--- config.mk ---
export PLATFORM = ihp-sg13g2
export DESIGN_NAME = sub_seq_128bit
export DESIGN_NICKNAME = d
export VERILOG_FILES = /design/src/rtl/sub_seq_128bit.sv
export SDC_FILE = /design/constraint.sdc
export NUM_CORES = 1
export LEC_CHECK = 0
export BUFFER_PORTS_ARGS = -buffer_cell sg13g2_buf_2
export CAP_MARGIN = 20
export CORE_ASPECT_RATIO = 1.2
export CORE_MARGIN = 25
export CORE_UTILIZATION = 39
export CTS_CLUSTER_SIZE = 4
export DETAILED_ROUTE_END_ITERATION = 8
export GPL_TIMING_DRIVEN = 0
export MAX_ROUTING_LAYER = Metal4
export PLACE_DENSITY = 0.66
export REMOVE_ABC_BUFFERS = 1
export SLEW_MARGIN = 30
export SYNTH_ARGS = -nofsm -noshare
export SYNTH_HDL_FRONTEND = slang
export SYNTH_SLANG_ARGS = --single-unit
--- constraint.sdc ---
create_clock -name clk -period 2.4 [get_ports clk]
set_clock_uncertainty 0.2 [all_clocks]
set_input_delay 0.72 -clock clk [delete_from_list [all_inputs] [get_ports clk]]
set_output_delay 0.72 -clock clk [all_outputs]
set_load 0.005 [all_outputs]
--- src/rtl/sub_seq_128bit.sv ---
// sub_seq_128bit: multi-cycle unsigned subtractor, diff = a - b mod 2^WIDTH.
// One SLICE-wide chunk is processed per clock, LSB slice first, with the
// borrow between slices held in a flop.
//
// Handshake: a transfer happens on a rising clk edge where valid && ready are
// both 1. The source holds in_valid/a/b stable until it sees in_ready; the
// result (diff, borrow_out) is stable while out_valid=1 until out_ready is
// seen. in_ready and out_valid are decoded from the state register only.
module sub_seq_128bit #(
  parameter int WIDTH = 128,
  parameter int SLICE = 10
) (
  input  logic             clk,
  input  logic             rst_n,
  input  logic             in_valid,
  output logic             in_ready,
  input  logic [WIDTH-1:0] a,
  input  logic [WIDTH-1:0] b,
  output logic             out_valid,
  input  logic             out_ready,
  output logic [WIDTH-1:0] diff,
  output logic             borrow_out
);

  localparam int NSLICE = (WIDTH + SLICE - 1) / SLICE;
  localparam int IDX_W  = (NSLICE > 1) ? $clog2(NSLICE) : 1;

  typedef enum logic [1:0] {
    IDLE = 2'd0,
    RUN  = 2'd1,
    DONE = 2'd2
  } state_t;

  state_t           state_q, state_d;
  logic [IDX_W-1:0] idx_q, idx_d;
  logic             borrow_q, borrow_d;
  logic [WIDTH-1:0] a_q, a_d;
  logic [WIDTH-1:0] b_q, b_d;
  logic [WIDTH-1:0] diff_q, diff_d;
  logic             borrow_out_q, borrow_out_d;

  // Slice datapath signals.
  logic [31:0]      shamt;
  logic [SLICE-1:0] a_sl;
  logic [SLICE-1:0] b_sl;
  logic [SLICE:0]   sub;
  logic [WIDTH-1:0] slice_mask;
  logic [WIDTH-1:0] d_w;
  logic             last;

  // Current slice subtract. The right shift zero-fills, so the narrower last
  // slice needs no mask: a negative result still sets bit SLICE as the borrow.
  always_comb begin
    shamt      = 32'(idx_q) * 32'(SLICE);
    a_sl       = SLICE'(a_q >> shamt);
    b_sl       = SLICE'(b_q >> shamt);
    sub        = {1'b0, a_sl} - {1'b0, b_sl} - {{SLICE{1'b0}}, borrow_q};
    slice_mask = '0;
    slice_mask[SLICE-1:0] = '1;
    slice_mask = slice_mask << shamt;
    d_w        = '0;
    d_w[SLICE-1:0] = sub[SLICE-1:0];
    d_w        = d_w << shamt;
    last       = (idx_q == IDX_W'(NSLICE - 1));
  end

  // Next-state and register updates for the IDLE -> RUN -> DONE sequence.
  always_comb begin
    state_d      = state_q;
    idx_d        = idx_q;
    borrow_d     = borrow_q;
    a_d          = a_q;
    b_d          = b_q;
    diff_d       = diff_q;
    borrow_out_d = borrow_out_q;
    case (state_q)
      IDLE: begin
        if (in_valid) begin
          a_d      = a;
          b_d      = b;
          idx_d    = '0;
          borrow_d = 1'b0;
          state_d  = RUN;
        end
      end
      RUN: begin
        diff_d   = (diff_q & ~slice_mask) | d_w;
        borrow_d = sub[SLICE];
        idx_d    = idx_q + 1'b1;
        if (last) begin
          borrow_out_d = sub[SLICE];
          idx_d        = '0;
          state_d      = DONE;
        end
      end
      DONE: begin
        if (out_ready) begin
          state_d = IDLE;
        end
      end
      default: begin
        state_d = IDLE;
      end
    endcase
  end

  // State and datapath registers; reset discards any operation in flight.
  always_ff @(posedge clk or negedge rst_n) begin
    if (!rst_n) begin
      state_q      <= IDLE;
      idx_q        <= '0;
      borrow_q     <= 1'b0;
      a_q          <= '0;
      b_q          <= '0;
      diff_q       <= '0;
      borrow_out_q <= 1'b0;
    end else begin
      state_q      <= state_d;
      idx_q        <= idx_d;
      borrow_q     <= borrow_d;
      a_q          <= a_d;
      b_q          <= b_d;
      diff_q       <= diff_d;
      borrow_out_q <= borrow_out_d;
    end
  end

  assign in_ready   = (state_q == IDLE);
  assign out_valid  = (state_q == DONE);
  assign diff       = diff_q;
  assign borrow_out = borrow_out_q;

endmodule
# After elaboration in Yosys (flattened, before gate mapping)
# Cells that the tools add are included.
dict set report op_classes {
  n_addsub 3
  n_mul 1
  n_eq_ne 6
  shift 4
  mux 9
  bitwise_logic 3
  n_reduce_logical 6
}
# cell n
set op_table {}
lappend op_table {{$shr A128 B8 Y10} 2}
lappend op_table {{$and A128 B128 Y128} 1}
lappend op_table {{$not A128 Y128} 1}
lappend op_table {{$or A128 B128 Y128} 1}
lappend op_table {{$shl A10 B8 Y128} 1}
lappend op_table {{$shl A10 B8 Y128 const A} 1}
lappend op_table {{$sub A10 B10 Y11} 1}
lappend op_table {{$sub A11 B1 Y11} 1}
lappend op_table {{$mux W4} 2}
lappend op_table {{$pmux W4 S2} 1}
lappend op_table {{$mul A4 B3 Y7 const B} 1}
lappend op_table {{$mux W2} 3}
lappend op_table {{$pmux W2 S3} 1}
lappend op_table {{$reduce_and A2 Y1} 3}
lappend op_table {{$add A4 B1 Y4 const B} 1}
lappend op_table {{$eq A4 B4 Y1 const B} 1}
lappend op_table {{$ne A2 B2 Y1 const B} 2}
lappend op_table {{$reduce_and A3 Y1} 1}
lappend op_table {{$eq A2 B1 Y1 const B} 1}
lappend op_table {{$eq A2 B2 Y1 const B} 1}
lappend op_table {{$logic_not A2 Y1} 1}
lappend op_table {{$ne A2 B1 Y1 const B} 1}
lappend op_table {{$pmux W1 S2} 1}
lappend op_table {{$reduce_bool A2 Y1} 1}
lappend op_table {{$mux W1} 1}
dict set report totals {
  ff_bits 392
}

# Logic depth before layout (Yosys ltp)
# Gate-level depths: netlist of run 1.
dict set report depth {
  depth_word 6
  mapped_depth 22
  ltp_nobuf 12
}

# Worst setup path before layout of run 1
# OpenSTA, ideal clock, no wires.
dict set report synth_timing {
  path_kind {register to register}
  startpoint {register idx_q[3]}
  endpoint {register diff_q[127] (netlist: diff[127])}
  t_arrival_ps 2163
  required_ps 2076
  setup_slack_ps -87
  stages_incl_launch_ff 19
  path_buffers 6
  period_less_slack_ps 2487
  path_cell_list {dfrbpq_1 -> buf_8 -> nor2b_2 -> buf_8 -> and2_1 -> buf_4 -> buf_16 -> a221oi_1 -> nand3b_1 -> a221oi_1 -> buf_2 -> nor4_2 -> a221oi_1 -> a21oi_2 -> xnor2_1 -> a21oi_1 -> a221oi_1 -> buf_2 -> o21ai_1}
}
dict set report synth_between {
  elab_chain_cells 6
}
# element line_no
set synth_rtl {}
lappend synth_rtl {{from (decl)} 35} ;# logic [IDX_W-1:0] idx_q, idx_d;
lappend synth_rtl {{from (signal assigned)} 119} ;# idx_q <= idx_d;
lappend synth_rtl {{$mul A4 B3 Y7 (*)} 54} ;# shamt = 32'(idx_q) * 32'(SLICE);
lappend synth_rtl {{$shr A128 B8 Y10 (on tied branches)} {55, 56}}
lappend synth_rtl {{$sub A10 B10 Y11} 57} ;# sub = {1'b0, a_sl} - {1'b0, b_sl} - {{SLICE{1'b0}}, borrow_q};
lappend synth_rtl {{$sub A11 B1 Y11} 57}
lappend synth_rtl {{$shl A10 B8 Y128} 63} ;# d_w = d_w << shamt;
lappend synth_rtl {{$or A128 B128 Y128 (*)} 87} ;# diff_d = (diff_q & ~slice_mask) | d_w;
lappend synth_rtl {{to (signal assigned)} 123} ;# diff_q <= diff_d;
lappend synth_rtl {{to (decl)} 39} ;# logic [WIDTH-1:0] diff_q, diff_d;
# Mark *: on every way between the ends. The rest lies on a longest branch, timed or not.
# A chain may end at the register's enable or synchronous reset.

# Worst setup path after layout of run 1
dict set report layout_timing {
  startpoint {register idx_q[1]}
  endpoint {register diff_q[107] (netlist: diff[107])}
}
# The elaborated chain is that of the path after synthesis.

==> results of run 1 <==
-- cell usage in the layout (no fill, tap or decap), types with 14 or more instances in the layout --
cell type,Yosys,layout
buf_1,96,252
buf_4,15,14
xnor2_1,16,16
a221oi_1,20,20
buf_2,13,440
o21ai_1,138,138
nand2_1,173,168
and2_1,20,16
inv_1,16,15
buf_16,3,146
nand2b_1,16,14
mux2_1,344,343
a21oi_1,30,20
mux4_1,21,21
buf_8,16,50
dfrbpq_1,392,388
nor2_2,1,14
nand3_1,25,25
a22oi_1,37,37
nor2_1,52,39
a21oi_2,7,17
-- flip-flops by register name, indices dropped and copies added, names as in the netlist --
register	flops
a_q	128
b_q	128
diff	128
idx_q	4
state_q	2
borrow_out	1
borrow_q	1
-- logic make-up (layout without fill, tap and decap cells) --
family                    count (synthesis)  after routing
muxes                                   365            365
DFF                                     392            392
buffers and inverters                   161            920
AOI/OAI and AO/OA                       239            239
xor gates and xnor gates                 21             21
and+or+nand+nor                         352            352
-- final timing paths --
kind,endpoint,slack [ps],cells after the start
hold / removal,diff[5],80,2
setup reg to reg,diff[107],-590,18
min in group asynchronous,b_q[93],780,3
max in group asynchronous,a_q[45],210,7
hold reg to reg,diff[5],80,2
setup / recovery,diff[107],-590,18
-- what timing repair did --
item | CTS | global route
endpoints found under the hold margin | 0 | 0
setup endpoints to repair | 140 | 171
pin swaps | 98 | 71
setup buffers | 148 | 47
gates resized for setup | 231 | 55
-- stage by stage --
stage	instances	hold WS, ps	area (um^2)
2_1_floorplan	1387	69.9	32000
3_3_place_gp	1777	70.1	35500
3_5_place_dp	1986	75.4	37100
4_1_cts	2256	81.8	45500
5_1_grt	2289	89.7	46100
6_report	2289	82.2	46100
-- area by class of cell --
cell class              count  area (um^2)
clock buffers             129         5850
flip-flops and latches    392        19200
inverters                  18          103
repair buffers            773         7970
fillers                  4305        38700
multi-input cells         977        12900
-- layer usage --
layer	vias to the layer above	global-route usage	share of wire
Metal2	6934	0.218	0.46
Metal4	0	0.00499	0.036
Metal1	7272	-	-
Metal3	470	0.182	0.51
Metal5	-	-	0
-- worst max-delay path: stages (launching register included) --
cell and delay (ps):
dfrbpq_2 200, buf_8 80, buf_16 70, buf_16 60, mux4_1 240, mux2_1 140, a221oi_1 230, nand3b_1 150
a221oi_1 90, buf_2 110, nor4_2 190, buf_1 120, a221oi_1 110, a22oi_1 170, xor2_1 200, buf_1 130
a221oi_1 80, buf_2 140, o21ai_1 100
==> impl_results.md, run 1 <==
* Run status: finished with violations
* Failing checks: fanout limit, setup timing
* Sum of net half-perimeters after detailed placement at 71.2 mm
* CP max FO at 5
* Critical Setup Path Class: flop to flop
* Multiplexer share of the synthesized area at 0.210
* Final layout net count at 2537
* Yosys warns at 1
* CTS clock-pin slew for the worst setup and hold paths at 20 ps
* Worst relative slew slack at 0.779
* Antenna violations before repair at 0
* Maximum level of the CTS H-tree at 4
* Core area at 84700 um^2
* Die ar. at 118000 um^2
* Detailed-routed wire length on Metal3 at 47.4 mm
* Setup slack at placement at -2390 ps
* Clock tree from TritonCTS: built
* 1st-iter DRT viols at 1062
* DIE WIDTH at 318 um
* Top post-synthesis cells by count: dfrbpq_1, mux2_1, nand2_1, o21ai_1, buf_1
* Ratio of final minimum period to clock period at 1.25
* Flops & latches, synth at 392
* Post-route worst setup slack at -593 ps
* Post-synthesis share of cell area spent on xor and xnor gates at 0.00908
* Final wirelength at 93.7 mm
* Via-to-Cell Ratio at 6.41
* Post-synthesis share of cell area spent on and, or, nand and nor gates at 0.0879
* # DRC at 0
* Post-synthesis instance area at 33600 um^2
* Leading area contributor after synthesis: dfrbpq_1
* Arr. time, crit path at 2980 ps
* Routed wl Metal4 at 3.37 mm
* FP Rows at 84
* Area fraction of the dominant cell type after synthesis at 0.572
* Die extent in y at 371 um
* Max-cap violations at 0
* Hold Fails Final Rpt at 0
* Cell at the root of the clock tree: buf_16
* Clock period minus final worst setup slack at 2990 ps
* Via count of the first global-routing pass at 15836
* Setup repair after global routing missed its margin: yes
* Startpoint Class: flop
* IO Port Bufs at 390
* Final weighted congestion in routability-driven placement at 0.741
* Clock buffers created by TritonCTS at 115
* Global route overflow at 0
* Dominant combinational cell family by area after synthesis: multiplexers
* TritonRoute pass-1 iters at 5
* ANT nets after route at 0
* Number of max-slew violations in the final report at 0
* Skew-Pair Late Insertion Delay at 340 ps
* Required time of the critical path at 2390 ps
* Type of element capturing the critical path: flop
* All-layer global routing usage at 0.139
* Max Root-Sink Buffers at 3
* Number of distinct standard cells referenced by the synthesized netlist at 38
* Start point of the critical path: idx_q[1]
* Highest Clock Rate at 334 MHz
* Tap cell instance count at 0
* Number of max-fanout violations in the final report at 1
* Commonest register cell after synthesis: dfrbpq_1
* Effective utilization at floorplan at 0.396
* Synth-to-Final Area Change at 37.3%
* Most frequent cell after synthesis: dfrbpq_1
* Core utilization of the finished layout at 0.544
* Routed wire length per instance at 40.9 um
* Slew at the pin closest to its max-slew limit at 554 ps
* Synthesized instance count at 1530
* Sink count of the clock tree at 392
* Number of hold buffers added after CTS at 0
* Synthesized-area fraction occupied by ao, oa, aoi and oai cells at 0.0717
* Via count of the routed design at 14676
* Crit Reg-Reg Startpoint: idx_q[1]
* Ratio of cells with drive above 1 in the final layout at 0.318
* Share of synthesized area occupied by flip-flops and latches at 0.572
* IO Count at 391
* Global-route wire length before repair at 132 mm
* Maximum number of pins on one net before global-route repair at 17
* Metal2 routed wirelength after detailed routing at 42.9 mm
* Setup TNS Final at -54150 ps
* Hold Path Class: flop to flop
* Biggest area contributors in the synthesized netlist: dfrbpq_1, mux2_1, nand2_1
* Launch instance of the worst min-delay path: diff[5]
* Post-Syn Area per Cell at 21.9 um^2
* ANT cells at 0
* Setup violators final at 122
Power of run 1 is not shown: default switching activity piles up to over one toggle a cycle in this logic, so the estimate is an artifact.
==> run 2: changes to the inputs <==
--- a/config.mk
+++ b/config.mk
@@ -5,6 +5,7 @@
 export SDC_FILE = /design/constraint.sdc
 export NUM_CORES = 1
 export LEC_CHECK = 0
+export ABC_AREA = 1
 export BUFFER_PORTS_ARGS = -buffer_cell sg13g2_buf_2
 export CAP_MARGIN = 20
 export CORE_ASPECT_RATIO = 1.2
==> run 2 against run 1 <==
  * Fmax is 1.7% lower
  * Cell area is 2.0% lower
  * Critical endpoint is now diff[75]
  * Critical path type unchanged
  * Utilization is 0.78 points lower
  * Largest cell class unchanged
  * The flow still finishes with violations (fanout limit, setup timing)
==> impl_results.md, run 2 <==
* Run status: finished with violations
* Failing checks: fanout limit, setup timing
* Maximum level of the CTS H-tree at 4
* CTS clock-pin slew for the worst setup and hold paths at 20 ps
* Post-route cell area at 45200 um^2
* Effective utilization at floorplan at 0.393
* Number of max-slew violations in the final report at 0
* Setup repair after global routing missed its margin: yes
* Clock period minus final worst setup slack at 3040 ps
* All-layer global routing usage at 0.144
* Max-cap violations at 0
* FP Rows at 84
* Synthesized instance count at 1702
* Top post-synthesis cells by count: dfrbpq_1, nand2_1, mux2_1, o21ai_1, inv_1
* Max Root-Sink Buffers at 3
* Area after DPL at 37000 um^2
* Family with the most delay on the worst path: simple AND/OR/NAND/NOR gates
* IO Count at 391
* ANT nets after route at 0
* Slew at the pin closest to its max-slew limit at 440 ps
* Highest Clock Rate at 329 MHz
* Arr. time, crit path at 3060 ps
* Post-synthesis instance area at 33200 um^2
* Post-Syn Area per Cell at 19.5 um^2
* Via-to-Cell Ratio at 6.27
* Synth-to-Final Area Change at 36.2%
* Core utilization of the finished layout at 0.536
* Layout fillers at 4408
* ANT cells at 0
* Die extent in y at 369 um
* Global-route wire length before repair at 135 mm
* Hold Fails Final Rpt at 0
* 1st-iter DRT viols at 862
* Setup TNS Final at -64960 ps
* Buffers plus inverters on the worst setup path at 9
* Largest stage delay on the critical path at 210 ps
* Via count of the routed design at 15178
* Antenna violations before repair at 0
* Tap cell instance count at 0
* Required time of the critical path at 2420 ps
* Number of max-fanout violations in the final report at 1
* Startpoint Class: flop
* Worst path most repeated cell: nand2_2
* Final wirelength at 96.3 mm
* Post-route worst setup slack at -644 ps
* Yosys warns at 1
* Most frequent cell after synthesis: dfrbpq_1
* Sink count of the clock tree at 392
* # DRC at 0
* Die ar. at 117000 um^2
* Number of distinct standard cells referenced by the synthesized netlist at 36
* Maximum number of pins on one net before global-route repair at 17
* Most frequent cells in the layout: buf_2, dfrbpq_1, mux2_1
* Area used by multi-input combinational logic at 12500 um^2
* Area fraction of the dominant cell type after synthesis at 0.579
* Core area at 84300 um^2
* Final layout net count at 2669
* Sum of net half-perimeters after detailed placement at 74.8 mm
* CP max FO at 8
* Leading area contributor after synthesis: dfrbpq_1
* CP max-delay cell: dfrbpq_2
* Clock buffers created by TritonCTS at 115
* Worst relative slew slack at 0.824
* Final weighted congestion in routability-driven placement at 0.736
* Routed wire length per instance at 39.8 um
* Most common library cell in the layout ignoring fill and taps: buf_2
* IO Port Bufs at 390
* Via count of the first global-routing pass at 16233
* Cell at the root of the clock tree: buf_16
* Biggest area contributors in the synthesized netlist: dfrbpq_1, mux2_1, nand2_1
* DIE WIDTH at 316 um
* Ratio of cells with drive above 1 in the final layout at 0.321
* Reg area at 19200 um^2
* Type of element capturing the critical path: flop
* Ratio of final minimum period to clock period at 1.27
* Skew-Pair Late Insertion Delay at 330 ps
* Global route overflow at 0
* Share of synthesized area occupied by flip-flops and latches at 0.579
* Setup violators final at 125
* Commonest register cell after synthesis: dfrbpq_1
* Hold Path Class: flop to flop
* Critical Setup Path Class: flop to flop
* TritonRoute pass-1 iters at 5
* Clock tree from TritonCTS: built
* Flops & latches, synth at 392
run 2: changes by cell type in the layout (fill, tap and decap cells not counted), moves of 26 or more:
cell | previous run | this run
mux2_1 | 343 | 255
nand3_1 | 25 | 60
nand2_1 | 168 | 235
a22oi_1 | 37 | 92
inv_1 | 15 | 87
buf_1 | 252 | 213
buf_2 | 440 | 413
nand2_2 | 7 | 90
nor2_1 | 39 | 67
a21oi_1 | 20 | 46
run 2: worst min-delay path: cells and delay by family, from the launching register on:
family | cells | cell delay (ps)
AO/OA/AOI/OAI | 1 | 40
AND/OR/NAND/NOR | 1 | 40
flip-flops | 1 | 170
run 2: final timing paths:
check                         start        end  slack (ps)  cells past startpoint
hold reg to reg            diff[24]   diff[24]          90                      2
min in group asynchronous     rst_n    b_q[99]         860                      3
max in group asynchronous     rst_n  diff[113]         230                      6
hold / removal             diff[24]   diff[24]          90                      2
setup / recovery           idx_q[0]   diff[75]        -640                     28
setup reg to reg           idx_q[0]   diff[75]        -640                     28
run 2: cell families (layout without fill, tap and decap cells):
family | Yosys count | count (layout) | share of synthesized area
buffers and inverters | 207 | 926 | 0.0554
flip-flops | 392 | 392 | 0.579
XOR/XNOR | 17 | 17 | 0.00744
AO/OA/AOI/OAI | 275 | 275 | 0.0825
AND/OR/NAND/NOR | 556 | 556 | 0.136
multiplexers | 255 | 255 | 0.140
run 2: cell type report:
class | count | share of cell area
Inverter | 103 | 0.0147
Sequential cell | 392 | 0.425
Timing Repair Buffer | 694 | 0.153
Multi-Input combinational cell | 1103 | 0.277
Clock buffer | 129 | 0.130
run 2: metal layers:
layer	track usage	routed length, um	up-vias	part of all wire
Metal5	-	0	-	0
Metal3	0.194	49800	382	0.52
Metal4	0.00173	2920	0	0.030
Metal1	-	-	7573	-
Metal2	0.224	43600	7223	0.45
run 2: timing repair:
item	4_1_cts	5_1_grt
setup endpoints to repair	131	136
cloned	0	0
hold buffers	0	0
hold endpoints to repair	0	0
resized for setup	185	101
setup buffers	73	37
pin swaps	45	55
run 2: metrics by stage:
step	instances	setup slack, ps	hold WS [ps]
floorplan	1598	-4660	71.2
finish	2421	-644	89.2
detailed placement	2199	-2170	81.3
global route	2421	-852	94.9
global placement	1988	-6930	77.2
CTS	2395	-597	87.7
Power of run 2 is left out for the same reason.
==> run 3: changes to the inputs <==
--- a/config.mk
+++ b/config.mk
@@ -6,9 +6,8 @@
 export NUM_CORES = 1
 export LEC_CHECK = 0
 export ABC_AREA = 1
-export BUFFER_PORTS_ARGS = -buffer_cell sg13g2_buf_2
+export BUFFER_PORTS_ARGS = -buffer_cell sg13g2_buf_4
 export CAP_MARGIN = 20
-export CORE_ASPECT_RATIO = 1.2
 export CORE_MARGIN = 25
 export CORE_UTILIZATION = 39
 export CTS_CLUSTER_SIZE = 4
@@ -17,7 +16,6 @@
 export MAX_ROUTING_LAYER = Metal4
 export PLACE_DENSITY = 0.66
 export REMOVE_ABC_BUFFERS = 1
-export SLEW_MARGIN = 30
 export SYNTH_ARGS = -nofsm -noshare
 export SYNTH_HDL_FRONTEND = slang
 export SYNTH_SLANG_ARGS = --single-unit
==> run 3 against run 2 <==
  * The run still ends with fanout limit, setup timing unresolved
  * Final cell count up 0.95%
  * Sequential share of layout area shrank 2.1 points
  * First-iteration DRC count grew 7.8%
  * Critical path type unchanged
  * Highest routed layer unchanged
==> impl_results.md, run 3 (synthesized netlist as in run 2, its figures left out) <==
* Run status: finished with violations
* Failing checks: fanout limit, setup timing
* Core area at 83600 um^2
* Ratio of cells with drive above 1 in the final layout at 0.322
* Final weighted congestion in routability-driven placement at 0.726
* DIE WIDTH at 342 um
* Effective utilization at floorplan at 0.397
* Sink count of the clock tree at 392
* Most common library cell in the layout ignoring fill and taps: buf_4
* TritonRoute pass-1 iters at 5
* Highest Clock Rate at 325 MHz
* Global route overflow at 0
* CP max FO at 8
* Clock tree from TritonCTS: built
* ANT cells at 0
* Maximum number of pins on one net before global-route repair at 17
* Layout fillers at 4105
* Tap cell instance count at 0
* Max Root-Sink Buffers at 3
* Worst relative slew slack at 0.814
* Most frequent cells in the layout: buf_4, dfrbpq_1, mux2_1
* Setup slack at placement at -2410 ps
* Type of element capturing the critical path: flop
* ANT nets after route at 0
* Clock period minus final worst setup slack at 3080 ps
* Arr. time, crit path at 3080 ps
* Startpoint Class: flop
* Worst path most repeated cell: nand2_2
* FP Rows at 76
* Routed wire length per instance at 40.4 um
* All-layer global routing usage at 0.150
* Via-to-Cell Ratio at 6.30
* # DRC at 0
* Synth-to-Final Area Change at 43.4%
* 1st-iter DRT viols at 929
* Ratio of final minimum period to clock period at 1.28
* Buffers plus inverters on the worst setup path at 4
* Area used by multi-input combinational logic at 12500 um^2
* CTS clock-pin slew for the worst setup and hold paths at 20 ps
* Via count of the first global-routing pass at 16481
* Final layout net count at 2692
* Required time of the critical path at 2400 ps
* Largest stage delay on the critical path at 220 ps
* Slew at the pin closest to its max-slew limit at 466 ps
* Cell at the root of the clock tree: buf_16
* Reg area at 19200 um^2
* Final wirelength at 98.8 mm
* Setup repair after global routing missed its margin: yes
* Max-cap violations at 0
* Hold Path Class: flop to flop
* Number of max-fanout violations in the final report at 1
* IO Port Bufs at 390
* Post-route worst setup slack at -677 ps
* Hold Fails Final Rpt at 0
* IO Count at 391
* Via count of the routed design at 15386
* Global-route wire length before repair at 140 mm
* Sum of net half-perimeters after detailed placement at 76.0 mm
* Skew-Pair Late Insertion Delay at 330 ps
* CP max-delay cell: dfrbpq_1
* Die extent in y at 342 um
* Family with the most delay on the worst path: simple AND/OR/NAND/NOR gates
* Maximum level of the CTS H-tree at 4
* Setup violators final at 129
* Antenna violations before repair at 0
* Critical Setup Path Class: flop to flop
* Clock buffers created by TritonCTS at 115
* Number of max-slew violations in the final report at 0
* Die ar. at 117000 um^2
-- run 3: changes by cell type in the layout (fill, tap and decap cells not counted), moves of 2 or more --
cell,delta
nand2b_2,-2
nand2_2,+8
nor2_2,+4
nor2_1,-4
nand2_1,-8
buf_2,-390
a21oi_2,-3
buf_16,+2
buf_1,+21
buf_4,+391
nand2b_1,+2
a21oi_1,+3
-- run 3: layer usage --
layer | up-vias | global-route usage | wire (um)
Metal1 | 7616 | - | -
Metal2 | 7323 | 0.245 | 46600
Metal3 | 447 | 0.189 | 48300
Metal4 | 0 | 0.00424 | 3890
Metal5 | - | - | 0
-- run 3: final cells by class --
type | count | share of cell area
Multi-Input combinational cell | 1103 | 0.264
Clock buffer | 129 | 0.123
Sequential cell | 392 | 0.404
Inverter | 103 | 0.0140
Timing Repair Buffer | 717 | 0.195
-- run 3: what timing repair did --
action                     4_1_cts  5_1_grt
pin swaps                       51       45
setup endpoints to repair      131      130
setup buffers                  106       41
gates resized for setup        231       59
hold buffers                     0        0
-- run 3: path summary, 6_finish.rpt --
check | endpoint | startpoint | slack [ps] | cells past startpoint
worst min-delay path | a_q[70] | a_q[70] | 90 | 2
min in group asynchronous | diff[81] | rst_n | 580 | 2
worst max-delay path | diff[10] | idx_q[2] | -680 | 25
max in group asynchronous | a_q[3] | rst_n | 300 | 6
worst max register to register | diff[10] | idx_q[2] | -680 | 25
worst min register to register | a_q[70] | a_q[70] | 90 | 2
-- run 3: metrics by stage --
step	TNS, ps	cells	cell area, um^2	hold slack, ps	utilization
detailed placement	-266860	2200	39200	84.6	0.469
floorplan	-1299710	1598	32000	71.2	-
global route	-100980	2444	47500	102	0.569
global placement	-2557710	1988	37600	80.8	0.450
CTS	-70000	2420	47100	91.0	0.564
finish	-72730	2444	47500	88.0	0.569
-- run 3: worst reg2reg max path: stages, from the launching register on --
cell      delay [ps]
dfrbpq_1         220
buf_8            130
buf_4            140
nand2_1           90
nor2_2           170
buf_8            140
nand2_2           40
nor2b_2           80
nand2_2           60
nand2_2           60
a21oi_2           90
nand2_2           70
a21oi_2           70
nand3_1          110
nand3_1          100
nand2_2           80
o21ai_1          110
xnor2_1          140
mux2_1           190
o21ai_1          130
nand2b_2         130
nand3_1           90
buf_4            120
nor2_2            80
nand2_1           60
nand2_1           50
Power of run 3 is left out for the same reason.
